`src/rtl/game_grid_pkg.sv`:
```
// Shared game-grid constants and the paddle controller state type.
package game_grid_pkg;

    localparam int unsigned c_GAME_WIDTH  = 40;
    localparam int unsigned c_GAME_HEIGHT = 30;
    localparam int unsigned c_GRID_W      = 6;   // width of the scan counts

    typedef enum logic [0:0] {
        READY,
        HOLD
    } paddle_state_e;

endpackage

```
`src/rtl/paddle_position_ctrl.sv`:
```
// Paddle position controller: tracks one paddle's top row from move pulses and
// produces a registered "draw paddle" flag for the scanned grid cell.
// Optional build macro PADDLE_WRAP_EN: moves past a bound wrap to the other bound
// instead of saturating.
module paddle_position_ctrl
    import game_grid_pkg::*;
#(
    parameter int unsigned c_PADDLE_COL    = 0,
    parameter int unsigned c_GAME_HEIGHT   = game_grid_pkg::c_GAME_HEIGHT,
    parameter int unsigned c_PADDLE_HEIGHT = 6,
    parameter int unsigned c_HOLDOFF       = 0
) (
    input  logic                i_Clk,
    input  logic                i_Rst,
    input  logic                i_Move_Up,
    input  logic                i_Move_Dn,
    input  logic [c_GRID_W-1:0] i_Col_Count,
    input  logic [c_GRID_W-1:0] i_Row_Count,
    output logic [c_GRID_W-1:0] o_Paddle_Y,
    output logic                o_Draw_Paddle,
    output logic                o_At_Top,
    output logic                o_At_Bottom
);

    localparam int unsigned MaxYInt = c_GAME_HEIGHT - c_PADDLE_HEIGHT;
    localparam logic [c_GRID_W-1:0] MaxY     = c_GRID_W'(MaxYInt);
    localparam logic [c_GRID_W-1:0] RstY     = c_GRID_W'(MaxYInt / 2);
    localparam logic [c_GRID_W-1:0] PadLast  = c_GRID_W'(c_PADDLE_HEIGHT - 1);
    localparam logic [c_GRID_W-1:0] PadCol   = c_GRID_W'(c_PADDLE_COL);
    localparam logic [c_GRID_W:0]   GridRows = (c_GRID_W + 1)'(c_GAME_HEIGHT);

    // Counter only needs to hold c_HOLDOFF-1.
    localparam int unsigned CntW = (c_HOLDOFF > 2) ? $clog2(c_HOLDOFF) : 1;
    localparam logic [CntW-1:0] CntLoad = CntW'((c_HOLDOFF > 0) ? c_HOLDOFF - 1 : 0);

    paddle_state_e       state_q, state_d;
    logic [CntW-1:0]     cnt_q, cnt_d;
    logic [c_GRID_W-1:0] y_q, y_d;
    logic                draw_q, draw_d;
    logic                top_q, bot_q;
    logic                move_ok, up_req, dn_req;
    logic [c_GRID_W:0]   row_ext, pad_bottom;

    // Next position and holdoff FSM; a HOLD cycle whose counter reads 0 already
    // behaves as READY, so exactly c_HOLDOFF cycles are spent in HOLD.
    always_comb begin
        state_d = state_q;
        cnt_d   = cnt_q;
        y_d     = y_q;
        up_req  = i_Move_Up & ~i_Move_Dn;
        dn_req  = i_Move_Dn & ~i_Move_Up;
        move_ok = (state_q == READY) || (cnt_q == '0);

        if (state_q == HOLD) begin
            if (cnt_q != '0) begin
                cnt_d = cnt_q - 1'b1;
            end else begin
                state_d = READY;
            end
        end

        if (move_ok && (up_req || dn_req)) begin
            if (up_req) begin
                if (y_q != '0) begin
                    y_d = y_q - 1'b1;
                end
`ifdef PADDLE_WRAP_EN
                else begin
                    y_d = MaxY;
                end
`endif
            end else begin
                if (y_q < MaxY) begin
                    y_d = y_q + 1'b1;
                end
`ifdef PADDLE_WRAP_EN
                else begin
                    y_d = '0;
                end
`endif
            end
            // Bound hits still count as accepted moves.
            if (c_HOLDOFF > 0) begin
                state_d = HOLD;
                cnt_d   = CntLoad;
            end
        end
    end

    // Draw decision uses the pre-update position; off-grid rows never draw.
    always_comb begin
        row_ext    = {1'b0, i_Row_Count};
        pad_bottom = {1'b0, y_q} + {1'b0, PadLast};
        draw_d     = (i_Col_Count == PadCol) && (row_ext < GridRows) &&
                     (i_Row_Count >= y_q) && (row_ext <= pad_bottom);
    end

    // State, position and registered flags; reset discards any coincident move.
    always_ff @(posedge i_Clk) begin
        if (i_Rst) begin
            state_q <= READY;
            cnt_q   <= '0;
            y_q     <= RstY;
            draw_q  <= 1'b0;
            top_q   <= (RstY == '0);
            bot_q   <= (RstY == MaxY);
        end else begin
            state_q <= state_d;
            cnt_q   <= cnt_d;
            y_q     <= y_d;
            draw_q  <= draw_d;
            top_q   <= (y_d == '0);
            bot_q   <= (y_d == MaxY);
        end
    end

    assign o_Paddle_Y    = y_q;
    assign o_Draw_Paddle = draw_q;
    assign o_At_Top      = top_q;
    assign o_At_Bottom   = bot_q;

endmodule

```
`config.mk`:
```
export PLATFORM = asap7
export DESIGN_NAME = paddle_position_ctrl
export DESIGN_NICKNAME = d
export VERILOG_FILES = /design/src/rtl/game_grid_pkg.sv /design/src/rtl/paddle_position_ctrl.sv
export SDC_FILE = /design/constraint.sdc
export NUM_CORES = 1
export LEC_CHECK = 0
export ABC_CLOCK_PERIOD_IN_PS = 270
export BUFFER_PORTS_ARGS = -buffer_cell BUFx2_ASAP7_75t_R
export CAP_MARGIN = 5
export CORE_MARGIN = 0.75
export CORE_UTILIZATION = 53
export CORNER = TC
export DETAILED_ROUTE_END_ITERATION = 7
export MAX_ROUTING_LAYER = M5
export PLACE_DENSITY = 0.88
export SYNTH_ARGS = -nofsm -noshare
export SYNTH_HDL_FRONTEND = slang
export SYNTH_SLANG_ARGS = --single-unit
```
`constraint.sdc`:
```
# times in ps, capacitances in fF
create_clock -name i_Clk -period 270 [get_ports i_Clk]
set_input_delay 13.5 -clock i_Clk [delete_from_list [all_inputs] [get_ports i_Clk]]
set_output_delay 13.5 -clock i_Clk [all_outputs]
set_load 5 [all_outputs]
```
==> results.py, run 1 <==
metrics = {
    "run_status": {
        "status": "completed",
    },
    "setup_path": {
        "cp.depth": 6,
        "crit_family": "simple AND/OR/NAND/NOR gates",
        "critPathBufInv": 2,
        "cp.arrival_ps": 277,
        "worstPathCellList": "BUFx3 > INVx2 > AND3x1 > OA21x2 > AO221x1 > AND5x1",
        "worstPathRequired_ps": 297,
        "worstRegToRegCells": 6,
        "r2r_start": "o_Paddle_Y[1]",
        "path_class": "reg2reg",
        "reg2reg_to": "o_At_Bottom",
        "startpoint_type": "flip-flop",
        "r2r_slack_ps": 20,
        "cpPeakStageDelay_ps": 56,
        "critPathCaptureType": "flip-flop",
        "cp_slowest_cell": "DFFHQNx1",
        "cp_max_fo": 9,
        "crit_start": "o_Paddle_Y[1]",
    },
    "die": {
        "core_um2": 22.31,
        "die_area_um2": 41.14,
        "die_h_um": 6.414,
        "dieWidth_um": 6.414,
        "ios": 25,
        "num_rows": 17,
        "start_util_pct": 57.39,
    },
    "sta": {
        "setup_viol": 0,
        "slew_headroom_pct": 76.19,
        "maxSlewViolCount": 0,
        "rsz0062_at_grt": "no",
        "fmax_mhz": 3993,
        "worst_slew_pin_slew_ps": 76.20,
        "setup_tns_ps": 0,
        "fin_crit_ps": 250.4,
        "fin_skew_ps": 2.695,
        "hold_viol": 0,
        "fin_crit_sh_pct": 92.75,
        "fin_ws_ps": 19.58,
    },
    "placement": {
        "pre_cts_ws_ps": 17.21,
        "place_congestion": 0.5517,
        "placedCellCount": 161,
        "place_hpwl_um": 204.8,
        "io_buffers": 24,
    },
    "finish": {
        "most-common-layout-cells": "29 x BUFx2, 11 x INVx1, 9 x DFFHQNx1",
        "syn2layout_area_growth_pct": 23.01,
        "n_fill_cell": 123,
        "layout-drive-gt1-share_pct": 50.76,
        "fin_cells": 166,
        "fin_nets": 149,
        "diodes": 0,
        "final_util_pct": 70.59,
        "final_common_cell": "BUFx2",
    },
    "global_route": {
        "grt_pass1_vias": 1093,
        "grt_pass1_wl_um": 446,
        "overflow": 0,
        "grt_start_max_net_pins": 14,
        "track_usage_pct": 10.68,
    },
    "synth": {
        "synth_seq_area_share_pct": 20.50,
        "synthArstFlopShare_pct": 0,
        "yosysWarnings": 1,
        "synth_flop_cell": "DFFHQNx1",
        "synth_cell_types": 36,
        "avgSynthCellArea_um2": 0.1231,
        "synth_seq_cells": 9,
        "syn_inst": 104,
        "syn-cell-area_um2": 12.80,
        "synth.net_count": 120,
    },
    "clock_tree": {
        "ctsHtreeMaxLevel": 1,
        "clkTransAtPathRegs_ps": 19,
        "insertion_delay_ps": 39,
        "cts.sinks": 9,
        "cts_setup_buffers": 0,
        "cts_buffer_depth": 2,
        "cts_buffers": 3,
        "clock-root-buffer": "BUFx2",
        "cts_resized": 0,
        "cts_tree": "built",
    },
    "power": {
        "power_leakage_nw": 14.17,
        "p_per_area_nw_per_um2": 7873,
        "total_power_mw": 0.1240,
        "ir_drop_v": 0.004320,
    },
    "detailed_routing": {
        "first_pass_iters": 3,
        "viasPerCell": 6.386,
        "antenna_left": 0,
        "wl_per_cell_um": 1.530,
        "drcViolationCount": 0,
        "drt_iter0_drc": 13,
        "vias": 1060,
        "routed_wl_um": 254,
    },
    "worst_hold_path": {
        "min_delay_path_depth": 3,
        "hold_end": "o_Draw_Paddle",
        "min_from": "i_Row_Count[4]",
        "min_path_type": "in2reg",
    },
    "flow_run": {
        "drv_cap": 0,
    },
}
where the power goes:
group          switching (mW)  internal (mW)  total (mW)  leakage [nW]
Clock                  0.0140         0.0150      0.0290         0.273
Combinational          0.0279         0.0239      0.0518          11.9
Sequential            0.00120         0.0420      0.0432          1.98
Total                  0.0431         0.0808       0.124          14.2
routing by layer:
metal / wire [um] / global-route usage (%) / part of all wire (%) / up-vias
M4: 25 / 2.648 / 9.8 / 11
M7: 0 / - / 0 / -
M3: 129 / 17.90 / 51 / 63
M1: - / - / - / 435
M5: 6 / 1.897 / 2.4 / 0
M2: 93 / 17.01 / 37 / 551
M6: 0 / - / 0 / 0
worst reg2reg max path: stages, from the launching register on:
cell	delay, ps
DFFHQNx1	56
BUFx3	33
INVx2	24
AND3x1	29
OA21x2	24
AO221x1	31
AND5x1	43
synth_stat cells (all sizes together), types with 4 or more instances:
cell type	number	area share (%)
INV	14	5.1
AOI21	4	3.6
MAJ	4	4.2
NOR2	4	2.7
OA21	6	4.8
AND2	7	5.2
OR3	6	4.1
AND3	4	2.8
BUF	7	6.3
DFFHQN	9	21
AND4	7	5.8
sequential cells by signal, indices dropped and copies added, names as in the netlist:
signal,flops
o_Paddle_Y,6
o_At_Bottom,1
o_At_Top,1
o_Draw_Paddle,1
logic make-up (layout without fill, tap and decap cells):
group,count (synthesis),count (layout),synth area share [%]
buf+inv,21,49,11.39
xor+xnor,2,2,2.620
simple gates,43,43,33.03
fa+ha+maj,4,4,4.214
compound gates,25,25,28.25
flops,9,9,20.50
layout make-up:
cell class	instances	area, um^2	share of cell area, %
repair buffers	31	2.464	15.65
flip-flops and latches	9	2.624	16.67
multi-input cells	74	8.719	55.37
well taps	34	0.9914	6.296
inverters	14	0.6561	4.167
clock buffers	4	0.2916	1.852
worst max path at each step:
stage | to | slack, ps
after floorplan | o_At_Bottom | 16
after global placement | o_At_Bottom | 20
after detailed placement | o_At_Bottom | 17
after CTS | o_Draw_Paddle | 19
after global routing | o_Draw_Paddle | 9
final | o_At_Bottom | 20
through the flow:
stage / cell area (um^2) / hold slack (ps)
finish: 15.75 / 12.52
CTS: 15.75 / 13.23
global placement: 15.38 / 42.09
global route: 15.75 / 14.67
floorplan: 12.80 / 29.07
detailed placement: 15.38 / 42.29
what timing repair did:
action,CTS,global route
endpoints found under the setup margin,0,0
hold buffers,1,0
endpoints found under the hold margin,1,0
No activity file was read; power rests on OpenSTA's default activity.
==> run 2, diff against run 1 <==
--- a/config.mk
+++ b/config.mk
@@ -5,6 +5,7 @@
 export SDC_FILE = /design/constraint.sdc
 export NUM_CORES = 1
 export LEC_CHECK = 0
+export ABC_AREA = 1
 export ABC_CLOCK_PERIOD_IN_PS = 270
 export BUFFER_PORTS_ARGS = -buffer_cell BUFx2_ASAP7_75t_R
 export CAP_MARGIN = 5
@@ -13,7 +14,7 @@
 export CORNER = TC
 export DETAILED_ROUTE_END_ITERATION = 7
 export MAX_ROUTING_LAYER = M5
-export PLACE_DENSITY = 0.88
+export PLACE_DENSITY = 0.86
 export SYNTH_ARGS = -nofsm -noshare
 export SYNTH_HDL_FRONTEND = slang
 export SYNTH_SLANG_ARGS = --single-unit
==> results.py, run 2 <==
metrics = {
    "run_status": {
        "status": "completed",
    },
    "synth": {
        "synth-adder-area-share_pct": 1.600,
        "yosys.area_share.simple_pct": 40.98,
        "synth_compound_area_share_pct": 21.78,
        "synth_seq_area_share_pct": 16.00,
        "syn-cell-area_um2": 16.40,
        "yosysWarnings": 1,
        "syn_inst": 136,
        "synth_flop_cell": "DFFHQNx1",
        "avgSynthCellArea_um2": 0.1206,
        "synth_most_common_cell": "INVx1",
        "synth_seq_cells": 9,
        "synth_commonest_cells": "17 x INVx1, 16 x NOR2x1, 14 x NAND2x1",
        "synthArstFlopShare_pct": 0,
        "synth_top_area_share_pct": 16.00,
        "synth_cell_types": 31,
        "synth.net_count": 152,
        "synthTopCellsByArea": "DFFHQNx1 16%, NOR2x1 8.5%, AOI21x1 7.8%, OAI21x1 7.8%, NAND2x1 7.5%",
        "yosys.area.top_type": "DFFHQNx1",
        "synth_comb_area_leader": "simple AND/OR/NAND/NOR gates",
        "yosys.area_share.xor_xnor_pct": 5.867,
    },
    "finish": {
        "final_common_cell": "BUFx2",
        "n_fill_cell": 165,
        "layout-drive-gt1-share_pct": 40.61,
        "fin_cells": 205,
        "fin_nets": 182,
        "multi_input_area_um2": 11.52,
        "largest_reg_flops": 6,
        "diodes": 0,
        "register_area_um2": 2.639,
        "most-common-layout-cells": "29 x BUFx2, 17 x INVx1, 16 x NOR2x1",
        "syn2layout_area_growth_pct": 17.69,
    },
    "power": {
        "pwr-share-clk_pct": 19.4,
        "p_seq_share_pct": 30.5,
        "internal_power_mw": 0.08635,
        "p_per_area_nw_per_um2": 7578,
        "switching_share_pct": 40.96,
        "power_leakage_nw": 15.65,
        "pwr-share-comb_pct": 50.0,
        "p_sw_mw": 0.05992,
        "ir_drop_v": 0.002924,
    },
    "sta": {
        "fin_crit_sh_pct": 95.35,
        "fin_skew_ps": 2.140,
        "fmax_mhz": 3884,
        "fin_crit_ps": 257.4,
        "worst_slew_pin_slew_ps": 62.32,
        "setup_viol": 0,
        "maxSlewViolCount": 0,
        "slew_headroom_pct": 80.52,
        "rsz0062_at_grt": "no",
        "setup_tns_ps": 0,
        "fin_ws_ps": 12.56,
        "hold_viol": 0,
    },
    "worst_hold_path": {
        "min_path_type": "in2reg",
    },
    "setup_path": {
        "critPathCaptureType": "flip-flop",
        "startpoint_type": "flip-flop",
        "cp.arrival_ps": 284,
        "path_class": "reg2reg",
        "worstPathCellList": "BUFx6f > XOR2x2 > NOR2x1 > MAJx2 > AOI21x1 > OAI21x1 > AOI21x1",
        "crit_path_frequent_cell": "AOI21x1",
        "crit_family": "flip-flops",
        "cp_max_fo": 6,
        "worstPathRequired_ps": 296,
        "cpPeakStageDelay_ps": 78,
        "cp_slowest_cell": "DFFHQNx2",
        "critPathBufInv": 1,
    },
    "clock_tree": {
        "cts_buffers": 3,
        "clock-root-buffer": "BUFx2",
        "cts.sinks": 9,
        "insertion_delay_ps": 39,
        "cts_tree": "built",
        "cts_buffer_depth": 2,
        "clkTransAtPathRegs_ps": 17,
        "cts_setup_buffers": 0,
        "ctsHtreeMaxLevel": 1,
    },
    "die": {
        "num_rows": 20,
        "core_um2": 29.74,
        "start_util_pct": 55.15,
        "die_h_um": 7.063,
        "dieWidth_um": 7.063,
        "die_area_um2": 49.89,
        "ios": 25,
    },
    "detailed_routing": {
        "vias": 1171,
        "antenna_left": 0,
        "first_pass_iters": 2,
        "viasPerCell": 5.712,
        "drt_iter0_drc": 12,
        "routed_wl_um": 280,
        "m3WireLength_um": 149,
        "wl_per_cell_um": 1.366,
        "dr_wl_m4_um": 10,
        "drcViolationCount": 0,
        "m2Wirelength_um": 103,
    },
    "placement": {
        "place_hpwl_um": 247.7,
        "io_buffers": 24,
        "pre_cts_ws_ps": 6.347,
        "place_congestion": 0.5528,
        "placedCellCount": 200,
    },
    "global_route": {
        "grt_pass1_vias": 1173,
        "grt_pass1_wl_um": 475,
        "overflow": 0,
        "track_usage_pct": 9.619,
        "grt_start_max_net_pins": 10,
    },
    "flow_run": {
        "drv_cap": 0,
    },
}
## run 2: cell families after synthesis
group,after synthesis
AO/OA/AOI/OAI,30
flip-flops,9
buffers and inverters,30
XOR/XNOR,6
AND/OR/NAND/NOR,59
adder cells (fa/ha/maj),2
## run 2: cell type report
class                      count  share of cell area, %
timing repair buffer          31                  12.76
inverter                      24                  6.344
tap                           40                  6.042
clock buffer                   4                  1.511
sequential                     9                  13.67
multi-input combinational     97                  59.67
## run 2: path summary, 6_finish.rpt
path | from | end | slack, ps | cells past startpoint
worst min-delay path | i_Row_Count[4] | o_Draw_Paddle | 9 | 4
worst min register to register | o_Paddle_Y[5] | o_Paddle_Y[4] | 82 | 2
worst max register to register | o_Paddle_Y[0] | o_Draw_Paddle | 13 | 7
worst max-delay path | o_Paddle_Y[0] | o_Draw_Paddle | 13 | 7
## run 2: routing by layer
layer | share of wire [%] | track usage [%] | up-vias
M7 | 0 | - | -
M6 | 0 | - | 0
M5 | 6.1 | 3.913 | 0
M4 | 3.6 | 1.429 | 19
M3 | 53 | 15.72 | 40
M2 | 37 | 14.78 | 624
M1 | - | - | 488
## run 2: per-stage QoR
stage          utilization (%)  hold slack, ps  power, mW  instance area [um^2]
2_1_floorplan                -           10.80     0.1104                 16.40
3_3_place_gp             63.63           37.90     0.1177                 18.92
3_5_place_dp             63.63           38.40     0.1189                 18.92
4_1_cts                  64.85           7.643     0.1469                 19.29
5_1_grt                  64.90           8.158     0.1520                 19.30
6_report                 64.90           8.912     0.1463                 19.30
## run 2: worst register-to-register path, delay by kind of cell (launching register included)
family | cells | stage delay, ps
XOR/XNOR | 1 | 45
AND/OR/NAND/NOR | 1 | 17
buffers and inverters | 1 | 32
flip-flops | 1 | 78
adder cells (fa/ha/maj) | 1 | 31
AO/OA/AOI/OAI | 3 | 41
## run 2: repair_timing
item / in CTS / in global routing
setup endpoints to repair: 0 / 2
hold buffers: 1 / 0
hold endpoints to repair: 2 / 0
gates resized for setup: 0 / 1
## run 2: power groups by stage
stage	registers, mW	logic [mW]	clock network (mW)
final	0.0447	0.0732	0.0284
after global routing	0.0447	0.0765	0.0308
after CTS	0.0446	0.0735	0.0289
after detailed placement	0.0459	0.0730	0
after global placement	0.0458	0.0719	0
after floorplan	0.0446	0.0657	0
==> run 3, diff against run 2 <==
--- a/config.mk
+++ b/config.mk
@@ -5,7 +5,6 @@
 export SDC_FILE = /design/constraint.sdc
 export NUM_CORES = 1
 export LEC_CHECK = 0
-export ABC_AREA = 1
 export ABC_CLOCK_PERIOD_IN_PS = 270
 export BUFFER_PORTS_ARGS = -buffer_cell BUFx2_ASAP7_75t_R
 export CAP_MARGIN = 5
@@ -13,8 +12,9 @@
 export CORE_UTILIZATION = 53
 export CORNER = TC
 export DETAILED_ROUTE_END_ITERATION = 7
+export GPL_TIMING_DRIVEN = 0
 export MAX_ROUTING_LAYER = M5
-export PLACE_DENSITY = 0.86
+export PLACE_DENSITY = 0.88
 export SYNTH_ARGS = -nofsm -noshare
 export SYNTH_HDL_FRONTEND = slang
 export SYNTH_SLANG_ARGS = --single-unit
==> results.py, run 3 (synthesized netlist as in run 1, its figures left out) <==
metrics = {
    "finish": {
        "largest_reg_flops": 6,
        "layout-drive-gt1-share_pct": 51.85,
        "most-common-layout-cells": "29 x BUFx2, 11 x INVx1, 9 x DFFHQNx1",
        "diodes": 0,
        "final_common_cell": "BUFx2",
        "syn2layout_area_growth_pct": 25.74,
        "fin_area_um2": 16.10,
        "fin_nets": 152,
    },
    "power": {
        "pwr-share-comb_pct": 42.7,
        "pwr-share-clk_pct": 22.7,
        "total_power_mw": 0.1252,
        "ir_drop_v": 0.003775,
        "p_sw_mw": 0.04289,
        "internal_power_mw": 0.08232,
        "power_leakage_nw": 14.92,
        "switching_share_pct": 34.25,
        "p_seq_share_pct": 34.7,
        "p_per_area_nw_per_um2": 7780,
    },
    "clock_tree": {
        "ctsHtreeMaxLevel": 1,
        "cts_buffer_depth": 2,
        "cts_tree": "built",
        "cts_resized": 0,
        "insertion_delay_ps": 39,
        "clkTransAtPathRegs_ps": 18,
        "cts_buffers": 3,
        "clock-root-buffer": "BUFx2",
        "cts.sinks": 9,
    },
    "global_route": {
        "grt_start_max_net_pins": 11,
        "grt_pass1_wl_um": 439,
        "track_usage_pct": 10.67,
        "grt_pass1_vias": 1070,
        "overflow": 0,
    },
    "flow_run": {
        "drv_cap": 0,
    },
    "die": {
        "dieWidth_um": 6.414,
        "start_util_pct": 57.39,
        "core_um2": 22.31,
        "ios": 25,
        "die_area_um2": 41.14,
        "num_rows": 17,
        "die_h_um": 6.414,
    },
    "setup_path": {
        "worstRegToRegCells": 6,
        "path_class": "reg2reg",
        "cp.arrival_ps": 286,
        "crit_start": "o_Paddle_Y[3]",
        "r2r_slack_ps": 10,
        "reg2reg_to": "o_At_Top",
        "startpoint_type": "flip-flop",
        "r2r_start": "o_Paddle_Y[3]",
        "worstPathRequired_ps": 296,
        "cp_max_fo": 8,
        "endpoint": "o_At_Top",
        "critPathCaptureType": "flip-flop",
    },
    "placement": {
        "pre_cts_ws_ps": 4.348,
        "place_area_um2": 15.47,
        "io_buffers": 23,
        "place_hpwl_um": 207.7,
        "place_congestion": 0.5601,
    },
    "sta": {
        "rsz0062_at_grt": "no",
        "fin_ws_ps": 9.782,
        "worst_slew_pin_slew_ps": 44.78,
        "fin_crit_ps": 260.2,
        "setup_viol": 0,
        "setup_tns_ps": 0,
        "fin_crit_sh_pct": 96.38,
        "slew_headroom_pct": 86.01,
        "fmax_mhz": 3843,
        "maxSlewViolCount": 0,
        "hold_viol": 0,
        "fin_skew_ps": 2.556,
    },
    "worst_hold_path": {
        "min_path_type": "in2reg",
    },
    "detailed_routing": {
        "wl_per_cell_um": 1.538,
        "viasPerCell": 6.544,
        "drcViolationCount": 0,
        "first_pass_iters": 3,
        "drt_iter0_drc": 18,
        "vias": 1106,
        "antenna_left": 0,
        "routed_wl_um": 260,
    },
    "run_status": {
        "status": "completed",
    },
}
## run 3: cell types whose count changed in the layout (fill, tap and decap cells not counted), moves of 4 or more
| cell | delta |
|---|---|
| NAND2x1 | -11 |
| NOR2x1 | -12 |
| AOI21x1 | -7 |
| INVx1 | -6 |
| OAI21x1 | -8 |
| AND4x1 | +4 |
| OA21x2 | +6 |
| XOR2x2 | -5 |
## run 3: worst min-delay path by stage
stage | cells after the start | slack, ps | end | start
after floorplan | 2 | 29 | o_Draw_Paddle | i_Row_Count[4]
after CTS | 3 | 13 | o_Draw_Paddle | i_Row_Count[4]
after detailed placement | 2 | 42 | o_Paddle_Y[0] | i_Rst
after global placement | 2 | 41 | o_Paddle_Y[0] | i_Rst
final | 3 | 13 | o_Draw_Paddle | i_Row_Count[4]
after global routing | 3 | 12 | o_Draw_Paddle | i_Row_Count[4]
## run 3: through the flow
stage	hold WS, ps	cells	util (%)
after detailed placement	42.40	161	69.35
final	13.19	169	72.16
after CTS	13.27	166	70.98
after global placement	41.18	161	69.35
after global routing	11.94	169	72.16
after floorplan	29.07	104	-
## run 3: critical path: stages (launching register included)
cell,delay (ps)
DFFHQNx1,55
BUFx6f,24
OA21x2,26
AND3x2,40
XNOR2x1,28
AO221x1,30
AND5x1,42
## run 3: layout make-up
type                            instances  area, um^2
Fill cell                             132       6.211
Inverter                               14      0.6561
Multi-Input combinational cell         74       8.719
Sequential cell                         9       2.624
Clock buffer                            4      0.2916
Buffer                                  7      0.8019
Tap cell                               34      0.9914
Timing Repair Buffer                   27       2.012
## run 3: power groups by stage
| stage | clock [mW] | combinational [mW] | sequential, mW |
|---|---|---|---|
| finish | 0.0284 | 0.0534 | 0.0434 |
| global route | 0.0301 | 0.0559 | 0.0435 |
| CTS | 0.0286 | 0.0516 | 0.0435 |
| detailed placement | 0 | 0.0512 | 0.0448 |
| global placement | 0 | 0.0504 | 0.0448 |
| floorplan | 0 | 0.0408 | 0.0446 |
## run 3: timing repair
| item | CTS | global route |
|---|---|---|
| endpoints found under the hold margin | 1 | 0 |
| hold buffers | 1 | 0 |
| setup buffers | 0 | 3 |
| endpoints found under the setup margin | 0 | 2 |
## run 3: metal layers
layer	wire length, um	global-route usage, %
M7	0	-
M6	0	-
M5	7	3.056
M4	17	1.324
M3	141	18.37
M2	94	16.62
